==> config.mk <==
export PLATFORM = ihp-sg13g2
export DESIGN_NAME = mem_port_arbiter
export DESIGN_NICKNAME = d
export VERILOG_FILES = /design/src/rtl/mem_port_arbiter.sv
export SDC_FILE = /design/constraint.sdc
export NUM_CORES = 1
export LEC_CHECK = 0
export BUFFER_PORTS_ARGS = -buffer_cell sg13g2_buf_2
export CAP_MARGIN = 40
export CORE_MARGIN = 22
export CORE_UTILIZATION = 40
export CTS_CLUSTER_DIAMETER = 40
export DETAILED_ROUTE_END_ITERATION = 8
export PLACE_DENSITY = 0.72
export SLEW_MARGIN = 15
export SYNTH_ARGS = -nofsm -noshare
export SYNTH_HDL_FRONTEND = slang
export SYNTH_SLANG_ARGS = --single-unit
==> constraint.sdc <==
create_clock -name clk -period 2.6 [get_ports clk]
set_input_delay 0.13 -clock clk [delete_from_list [all_inputs] [get_ports clk]]
set_output_delay 0.13 -clock clk [all_outputs]
set_load 0.01 [all_outputs]
==> src/rtl/mem_port_arbiter.sv <==
// Two-port arbiter in front of a single-port memory: CPU (port 0) and loader/debug (port 1).
// Registered memory issue stage, tag pipe routing read data back to the owning port.
module mem_port_arbiter #(
  parameter int ADDR_W       = 32,
  parameter int DATA_W       = 32,
  parameter int READ_LATENCY = 1,
  parameter int MAX_BURST    = 4
) (
  input  logic              clk,
  input  logic              reset,
  input  logic              req0,
  input  logic              req1,
  input  logic              we0,
  input  logic              we1,
  input  logic [ADDR_W-1:0] addr0,
  input  logic [ADDR_W-1:0] addr1,
  input  logic [DATA_W-1:0] wdata0,
  input  logic [DATA_W-1:0] wdata1,
  output logic              gnt0,
  output logic              gnt1,
  output logic              rvalid0,
  output logic              rvalid1,
  output logic [DATA_W-1:0] rdata0,
  output logic [DATA_W-1:0] rdata1,
  output logic [ADDR_W-1:0] mem_address,
  output logic              mem_write_en,
  output logic [DATA_W-1:0] mem_write_data,
  input  logic [DATA_W-1:0] mem_read_data,
  output logic              busy
);

  localparam int CNT_W = $clog2(MAX_BURST + 1);
  localparam logic [CNT_W-1:0] CNT_ZERO = {CNT_W{1'b0}};
  localparam logic [CNT_W-1:0] CNT_ONE  = CNT_W'(1);
  localparam logic [CNT_W-1:0] CNT_MAX  = CNT_W'(MAX_BURST);

  logic                    pri_r;
  logic                    last_port_r;
  logic [CNT_W-1:0]        cnt_r;
  logic [READ_LATENCY-1:0] tag_valid_r;
  logic [READ_LATENCY-1:0] tag_port_r;
  logic                    rvalid0_r;
  logic                    rvalid1_r;
  logic [ADDR_W-1:0]       mem_address_r;
  logic                    mem_write_en_r;
  logic [DATA_W-1:0]       mem_write_data_r;

  logic                    gnt0_s;
  logic                    gnt1_s;
  logic                    win_s;
  logic                    grant_s;
  logic                    other_req_s;
  logic                    sel_we_s;
  logic [ADDR_W-1:0]       sel_addr_s;
  logic [DATA_W-1:0]       sel_wdata_s;
  logic [CNT_W-1:0]        cnt_inc_s;
  logic [CNT_W-1:0]        cnt_nxt_s;
  logic                    pri_nxt_s;
  logic [READ_LATENCY-1:0] tag_valid_nxt_s;
  logic [READ_LATENCY-1:0] tag_port_nxt_s;

  // Winner selection: a lone requester wins, a tie goes to pri_r; nothing is granted in reset.
  always_comb begin
    gnt0_s = 1'b0;
    gnt1_s = 1'b0;
    win_s  = 1'b0;
    if (reset) begin
      gnt0_s = 1'b0;
      gnt1_s = 1'b0;
    end else if (req0 && req1) begin
      win_s  = pri_r;
      gnt0_s = ~pri_r;
      gnt1_s = pri_r;
    end else if (req0) begin
      gnt0_s = 1'b1;
    end else if (req1) begin
      win_s  = 1'b1;
      gnt1_s = 1'b1;
    end else begin
      win_s  = 1'b0;
    end
  end

  assign grant_s     = gnt0_s | gnt1_s;
  assign other_req_s = win_s ? req0 : req1;
  assign sel_we_s    = win_s ? we1 : we0;
  assign sel_addr_s  = win_s ? addr1 : addr0;
  assign sel_wdata_s = win_s ? wdata1 : wdata0;

  // Streak counting and fairness: a streak of MAX_BURST against a waiting port hands priority over.
  always_comb begin
    cnt_inc_s = CNT_ONE;
    pri_nxt_s = pri_r;
    cnt_nxt_s = CNT_ZERO;
    if ((cnt_r != CNT_ZERO) && (last_port_r == win_s)) begin
      cnt_inc_s = (cnt_r >= CNT_MAX) ? CNT_MAX : (cnt_r + CNT_ONE);
    end else begin
      cnt_inc_s = CNT_ONE;
    end
    if (!grant_s) begin
      pri_nxt_s = pri_r;
      cnt_nxt_s = CNT_ZERO;
    end else if (!other_req_s) begin
      pri_nxt_s = win_s;
      cnt_nxt_s = cnt_inc_s;
    end else if (cnt_inc_s == CNT_MAX) begin
      pri_nxt_s = ~win_s;
      cnt_nxt_s = CNT_ZERO;
    end else begin
      pri_nxt_s = pri_r;
      cnt_nxt_s = cnt_inc_s;
    end
  end

  // Next tag-pipe contents: new read tag enters stage 0, older tags move one stage on.
  always_comb begin
    tag_valid_nxt_s    = tag_valid_r;
    tag_port_nxt_s     = tag_port_r;
    tag_valid_nxt_s[0] = grant_s & ~sel_we_s;
    tag_port_nxt_s[0]  = win_s;
    for (int i = 1; i < READ_LATENCY; i++) begin
      tag_valid_nxt_s[i] = tag_valid_r[i-1];
      tag_port_nxt_s[i]  = tag_port_r[i-1];
    end
  end

  // State, issue stage and read-return registers; reset discards in-flight work.
  always_ff @(posedge clk) begin
    if (reset) begin
      pri_r            <= 1'b0;
      last_port_r      <= 1'b0;
      cnt_r            <= CNT_ZERO;
      tag_valid_r      <= {READ_LATENCY{1'b0}};
      tag_port_r       <= {READ_LATENCY{1'b0}};
      rvalid0_r        <= 1'b0;
      rvalid1_r        <= 1'b0;
      mem_address_r    <= {ADDR_W{1'b0}};
      mem_write_en_r   <= 1'b0;
      mem_write_data_r <= {DATA_W{1'b0}};
    end else begin
      pri_r       <= pri_nxt_s;
      cnt_r       <= cnt_nxt_s;
      tag_valid_r <= tag_valid_nxt_s;
      tag_port_r  <= tag_port_nxt_s;
      rvalid0_r   <= tag_valid_r[READ_LATENCY-1] & ~tag_port_r[READ_LATENCY-1];
      rvalid1_r   <= tag_valid_r[READ_LATENCY-1] & tag_port_r[READ_LATENCY-1];
      if (grant_s) begin
        last_port_r      <= win_s;
        mem_address_r    <= sel_addr_s;
        mem_write_en_r   <= sel_we_s;
        mem_write_data_r <= sel_wdata_s;
      end else begin
        mem_write_en_r   <= 1'b0;
      end
    end
  end

  assign gnt0           = gnt0_s;
  assign gnt1           = gnt1_s;
  assign rvalid0        = rvalid0_r;
  assign rvalid1        = rvalid1_r;
  assign rdata0         = mem_read_data;
  assign rdata1         = mem_read_data;
  assign mem_address    = mem_address_r;
  assign mem_write_en   = mem_write_en_r;
  assign mem_write_data = mem_write_data_r;
  assign busy           = (|tag_valid_r) | mem_write_en_r;

endmodule

Word-level counts from Yosys, hierarchy flattened
Index checks and enable logic that the tools add are counted.
Operators by class
  reduce and logical (&&, ||, !) cells: 5
  add/sub/neg operators: 1
  multiplexer cells: 17
  $lt $le $gt $ge: 1
  bitwise gates (word level): 10
  equal/unequal tests: 3
Operators by type and width (count)
  $mux W32: 2
  $mux W3: 4
  $mux W1: 11
  $not A1 Y1: 5
  $add A3 B1 Y3 const B: 1
  $and A1 B1 Y1: 3
  $eq A3 B3 Y1 const B: 1
  $ge A3 B3 Y1 const B: 1
  $reduce_bool A3 Y1: 1
  $logic_and A1 B1 Y1: 2
  $ne A2 B1 Y1 const B: 1
  $or A1 B1 Y1: 2
  $reduce_and A2 Y1: 1
  $reduce_or A2 Y1: 1
  $eq A1 B1 Y1: 1
Word-level totals
  flip-flop bits (word level): 74
  word-level logic and storage cells: 47

Depth between registers and ports, before layout
Gate-level depths: netlist of the first run.
  depth after elaboration: 10
  mapped depth: 7
  mapped depth without buffers: 5

Least setup slack after synthesis of the first run
OpenSTA, ideal clock, no wires.
  kind: flip-flop to flip-flop
  from: reg pri_r
  to: reg mem_address_r[17] (netlist: mem_address[17])
  setup slack: 1760 ps
  library setup time: 128 ps
  period minus slack after synthesis: 840 ps
  data arrival time: 711 ps
  stages on the path, launching flop included: 8
  cells stage by stage: dfrbpq_1 nand2b_1 nand3_1 buf_2 buf_8 buf_4 o21ai_1 a21oi_1
On the way
  cells in the longest elaborated chain, start to end: 4
  elaborated cells on any way between the ends: 7
Ends and longest elaborated chain
  start, declared: line 37  | logic pri_r;
  start signal, assigned: line 141  | pri_r <= pri_nxt_s;
  $not A1 Y1: line 72  | gnt0_s = ~pri_r;
  $mux W1: line 70  | end else if (req0 && req1) begin
  $mux W1: line 67  | if (reset) begin
  $or A1 B1 Y1: line 84  | assign grant_s = gnt0_s | gnt1_s;
  end signal, assigned: line 137  | mem_address_r <= {ADDR_W{1'b0}};
  end signal, assigned: line 149  | mem_address_r <= sel_addr_s;
  end, declared: line 44  | logic [ADDR_W-1:0] mem_address_r;
Parallel ways exist; a longest one is shown, timed or not.
A chain may end at the register's enable or synchronous reset.

Worst setup path after layout of the first run
  from: in reset
  to: reg mem_address_r[15] (netlist: mem_address[15])
On the way
  cells in the longest elaborated chain, start to end: 2
  elaborated cells on any way between the ends: 4
Ends and longest elaborated chain
  start, declared: line 10  | input logic reset,
  $mux W1: line 67
  $mux W32 or $or A1 B1 Y1 (tied branches): line 87, 84
Parallel ways exist; a longest one is shown, timed or not.

==> impl_results.md, run 1 <==
- Area delta synth->final: 41.0%
- Fin crit share: 63.1%
- Avg Cell Area, Syn: 16.2 µm²
- Routability congestion estimate: 0.602
- Leakage: 0.582 µW
- DRT iter0 DRCs: 221
- I/O Pins: 300
- Inserted Diodes: 0
- Layout cell share with drive strength beyond 1: 28.9%
- Worst EP arrival: 1.84 ns
- Commonest non-fill, non-tap cell in the layout: buf_2
- Initial antenna violation count: 0
- Via count: 4402
- Worst r2r dst: tag_valid_r
- Initial Util: 40.7%
- Clk Tree Root Cell: buf_4
- # H-tree levels: 4
- Failing checks: max-fanout violations
- Total CTS buffers: 17
- Clock sink count: 74
- Max layer used: Metal5
- Final Power: 2890 µW
- Drc violations: 0
- Vias per cell: 5.56
- Seq/Total Area, Yosys: 47.3%
- Most frequent cells in the layout: buf_2 (205), o21ai_1 (131), dfrbpq_1 (74), tiehi (74), a21oi_1 (69)
- Max FO, Critical Path: 8
- RSZ-0062 raised after global routing: no
- Final setup TNS: 0 ns
- R2R Setup Slk: 1.13 ns
- Metal4 Wirelength: 671 µm
- Placed insts: 709
- HP Class: in2reg
- Final core area utilization: 57.4%
- Core area: 18800 µm²
- Clock transition at the registers of the reported paths: 0.03 ns
- Fin. max-slew vios: 0
- Wl on Metal2: 11500 µm
- Final setup violation count: 0
- Grt total ovfl: 0
- Slew HR: 87.7%
- Pre-antenna DRT Iters: 4
- Status: finished, violations left
- Resized Gates After CTS: 0
- Crit start category: primary input
- GRT Total Usage: 8.32%
- Cell Pwr Density: 268 nW/µm²
- Distinct cells, synth: 24
- Peak Freq: 0.609 GHz
- Largest net degree at the start of global routing: 17
- Worst hold slack: 0.0181 ns
- Crit end category: flop
- Worst setup endpoint: mem_address[15]
- Cells after synthesis: 474
- Deepest clock path buffer count: 2
- Final ANT Viol Nets: 0
- Vias in the first global route: 4376
- Finished Layout Cells: 792
- Max-cap violations: 0
- Die area: 33300 µm²
- Metal3 Wirelength: 8910 µm
- Well Taps: 0
- Post-Syn Area: 7660 µm²
- Global-route wire length before repair: 30900 µm
- Die Span Y: 182 µm
- DRT Wirelength: 21100 µm
- Crit Path Category: in2reg
- Post-CTS Repair Setup Buffers: 0
- Final count of hold timing violations: 0
- Tmin final: 1.64 ns
- R2R depth: 7
- IO Port Bufs: 203
- Skew-Pair Late Insertion Delay: 0.33 ns
- Worst vdd ir: 3.32 mV
- Reg2Reg Launch Point: pri_r
- Post-DR wirelength/cell: 26.7 µm
- DP HPWL: 16600 µm
- # hold bufs at CTS: 47
- Req. time, crit path: 2.80 ns
- Max-fanout violation count: 1
- Clock tree from TritonCTS: built
- Yosys reg bits: 74
- CP startpoint: reset
- Worst Clk Skew: 0.00178 ns
- YS warnings: 1
- Worst Tran Pin Value: 0.309 ns
- Final net count: 954
- Die W: 182 µm
- Row cnt: 36
## where the power goes
group,switching [µW],internal (µW)
clock,304,470
combinational,200,228
sequential,35.2,1650
## cell families (layout without fill, tap and decap cells)
group | count (synthesis) | count (layout) | synth area share [%]
compound gates | 202 | 202 | 24.0
buf+inv | 114 | 359 | 15.4
simple gates | 80 | 80 | 12.6
flops | 74 | 74 | 47.3
xor+xnor | 2 | 2 | 0.379
other cells | 1 | 74 | 0.0947
mux | 1 | 1 | 0.237
## Yosys cell counts (all sizes together)
library cell  number  area [µm²]
and3               1        12.7
xnor2              2        29.0
nand2              3        29.0
nand3              1        9.07
nand3b            64         813
a21oi             69         626
nand2b             3        27.2
buf              107        1140
nor3               4        36.3
a22oi              2        21.7
or2                2        18.1
nor2b              2        21.8
dfrbpq            74        3630
inv                7        43.5
mux2               1        18.1
o21ai            131        1190
tiehi              1        7.26
## worst min path at each step
stage	startpoint	endpoint	slack [ns]	cells past startpoint
after floorplan	reset	last_port_r	0.18	1
after global placement	tag_port_r	rvalid0	0.24	1
after detailed placement	tag_port_r	rvalid0	0.24	1
after CTS	wdata1[9]	mem_write_data[9]	0.001	3
after global routing	wdata1[26]	mem_write_data[26]	0.001	3
final	wdata1[25]	mem_write_data[25]	0.02	3
## per-stage QoR
stage	setup WS [ns]	instance area [µm²]
2_1_floorplan	1.76	8190
3_3_place_gp	1.10	9400
3_5_place_dp	1.01	9400
4_1_cts	1.01	10600
5_1_grt	0.865	10800
6_report	0.959	10800
## worst max-delay path: stages
cell and delay (ns):
dlygate4sd3_1 0.37, buf_2 0.11, nor2b_2 0.18, nand2_2 0.15, inv_4 0.08, buf_1 0.16, buf_1 0.21, buf_1 0.22
o21ai_1 0.10, a21oi_1 0.11
## area by class of cell
class	instances	area, µm²
tie	74	537
fill	1017	8010
clock inverter	6	32.7
inverter	7	43.5
multi-input combinational	285	2850
timing repair buffer	329	3330
sequential	74	3630
clock buffer	17	392
## state kept, by name (all words and copies together) (netlist names)
register        cells
mem_write_en        1
tag_valid_r         1
last_port_r         1
rvalid0             1
rvalid1             1
cnt_r               3
mem_write_data     32
mem_address        32
tag_port_r          1
pri_r               1
## layer usage
metal,global-route usage [%],vias up
Metal5,0,-
Metal4,0.190,2
Metal3,12.5,159
Metal2,21.7,2014
Metal1,-,2227
(Power assumes the default switching activity.)
==> run 2: changes to the inputs <==
clock period = 1.7 ns   (was 2.6 ns; I/O delays follow)
==> run 2 against run 1 <==
  * Critical path depth shrank 1
  * Count of clock-buffer cells in the layout unchanged
  * Critical endpoint is now mem_address[10]
  * Die area unchanged
  * Cell area increased by 1.5%
  * Utilization increased by 0.84 points
  * The flow still finishes with violations (max-fanout violations)
  * Sequential power up 53%
  * Global-route usage rose by 0.34 points
  * Cell count increased by 1.5%
  * Routed wire length increased by 0.67%
==> impl_results.md, run 2 (synthesis gave the netlist of run 1 again) <==
- Area delta synth->final: 43.1%
- WHS Path Cells: 4 (+1)
- Max FO, Critical Path: 8 (unchanged)
- Crit start category: primary input
- GRT Max-Usage Layer: Metal2
- Post-CTS Repair Setup Buffers: 0 (unchanged)
- Final setup TNS: 0 ns (unchanged)
- Number of cells on the critical path: 9 (-1)
- Worst EP arrival: 1.60 ns (-0.24 ns)
- Clock sink count: 74 (unchanged)
- Top cell family by delay on the critical path: buffers and inverters
- Grt total ovfl: 0 (unchanged)
- Worst vdd ir: 5.57 mV (+68%)
- Req. time, crit path: 1.91 ns (-0.89 ns)
- RSZ-0062 raised after global routing: no
- Final ANT Viol Nets: 0 (unchanged)
- Global-route wire length before repair: 32200 µm (+4.2%)
- Die area: 33300 µm² (unchanged)
- Commonest non-fill, non-tap cell in the layout: buf_2
- Deepest clock path buffer count: 2 (unchanged)
- Routability congestion estimate: 0.589 (-2.1%)
- Core area: 18800 µm² (unchanged)
- Cell Pwr Density: 404 nW/µm² (+51%)
- Initial Util: 40.7% (unchanged)
- Initial antenna violation count: 0 (unchanged)
- Final count of hold timing violations: 0 (unchanged)
- Crit Path Category: in2reg
- Final Cell Area: 11000 µm² (+1.5%)
- Slew HR: 92.3% (+4.7 points)
- Post-DR wirelength/cell: 26.4 µm (-0.83%)
- Worst Clk Skew: 0.00242 ns (+0.000632 ns)
- Worst path slowest cell: dlygate4sd3_1
- Most frequent cells in the layout: buf_2 (206), o21ai_1 (131), dfrbpq_1 (74), tiehi (74), dlygate4sd3_1 (70)
- Crit path cell chain: dlygate4sd3_1 > buf_2 > nor2b_2 > buf_1 > buf_1 > buf_1 > nand3b_1 > o21ai_1 > a21oi_1
- Vias per cell: 5.41 (-2.7%)
- Die W: 182 µm (unchanged)
- Vias in the first global route: 4465 (+2.0%)
- Max-cap violations: 0 (unchanged)
- I/O Pins: 300 (unchanged)
- DRT Wirelength: 21300 µm (+0.67%)
- Final net count: 966 (+1.3%)
- Max-fanout violation count: 1 (unchanged)
- Well Taps: 0 (unchanged)
- Leakage: 0.565 µW (-2.9%)
- Largest net degree at the start of global routing: 17 (unchanged)
- Fin. max-slew vios: 0 (unchanged)
- Clk Tree Root Cell: buf_4
- Worst Tran Pin Value: 0.192 ns (-0.117 ns)
- Worst path buffer plus inverter count: 5 (-1)
- Pre-antenna DRT Iters: 4 (unchanged)
- Resized Gates After CTS: 0 (unchanged)
- Metal2 Resource Use GR: 23.1% (+1.4 points)
- Via count: 4350 (-1.2%)
- DRT iter0 DRCs: 214 (-3.2%)
- Clock transition at the registers of the reported paths: 0.03 ns (about the same)
- Final core area utilization: 58.3% (+0.84 points)
- Max incr delay on CP: 0.37 ns (about the same)
- GRT Total Usage: 8.65% (+0.34 points)
- # H-tree levels: 4 (unchanged)
- Tmin final: 1.40 ns
- Inserted Diodes: 0 (unchanged)
- Filler Cell Count: 1031 (+1.4%)
- Final setup violation count: 0 (unchanged)
- Row cnt: 36 (unchanged)
- Crit end category: flop
- Clock tree from TritonCTS: built
- Total CTS buffers: 17 (unchanged)
- HP Class: in2reg
- DP HPWL: 16700 µm (+1.0%)
- Most Frequent Cell on Critical Path: buf_1
- Peak Freq: 0.717 GHz
- Fin crit share: 82.1%
- R2R depth: 7 (unchanged)
- # hold bufs at CTS: 70 (+49%)
- Placed Area: 9400 µm² (about the same)
- Layout cell share with drive strength beyond 1: 28.2% (-0.68 points)
- Die Span Y: 182 µm (unchanged)
- GR Layer Usage Metal4: 0.271% (+0.081 points)
- Drc violations: 0 (unchanged)
- Skew-Pair Late Insertion Delay: 0.33 ns (about the same)
- Global routing usage on Metal3: 12.6% (+0.052 points)
- IO Port Bufs: 203 (unchanged)
- Failing checks: max-fanout violations
- Status: finished, violations left
==> run 2: cell count changes in the layout (fill, tap and decap cells not counted) <==
cell           delta
dlygate4sd3_1    +10
buf_2             +1
buf_1             +4
buf_4             -3
==> run 2: where the power goes <==
part / internal (µW) / switching, µW / total [µW]
sequential: 2530 / 53.9 / 2580
combinational: 361 / 308 / 669
clock: 719 / 464 / 1180
==> run 2: worst paths after layout <==
kind	slack, ns	endpoint	from
worst min-delay path	0.03	last_port_r	req0
worst min register to register	0.25	rvalid0	tag_port_r
worst max-delay path	0.30	mem_address[10]	reset
worst max register to register	0.39	tag_valid_r	pri_r
==> run 2: cell type report <==
class / count / area (µm²) / area share [%]
Sequential cell: 74 / 3630 / 33.1
Timing Repair Buffer: 341 / 3480 / 31.8
Multi-Input combinational cell: 285 / 2850 / 26.0
Tie cell: 74 / 537 / 4.90
Clock inverter: 6 / 32.7 / 0.298
Clock buffer: 17 / 392 / 3.57
Inverter: 7 / 43.5 / 0.397
==> run 2: per-stage QoR <==
stage               power (µW)  setup WS (ns)  hold slack [ns]  cells
detailed placement        3170          0.348            0.170    711
global placement          3150          0.408            0.170    711
floorplan                 2960          0.860            0.138    547
CTS                       4470          0.359          0.00607    804
global route              4620          0.214           0.0109    804
finish                    4430          0.304           0.0302    804
==> run 2: routing by layer <==
layer / vias to the layer above / wire length, µm
Metal5: - / 11
Metal3: 157 / 8770
Metal4: 2 / 794
Metal1: 2254 / -
Metal2: 1937 / 11700
==> run 2: worst min-delay path, cell delays in order <==
cell and delay [ns]:
buf_2 0.08, inv_1 0.06, o21ai_1 0.05, a21oi_1 0.05
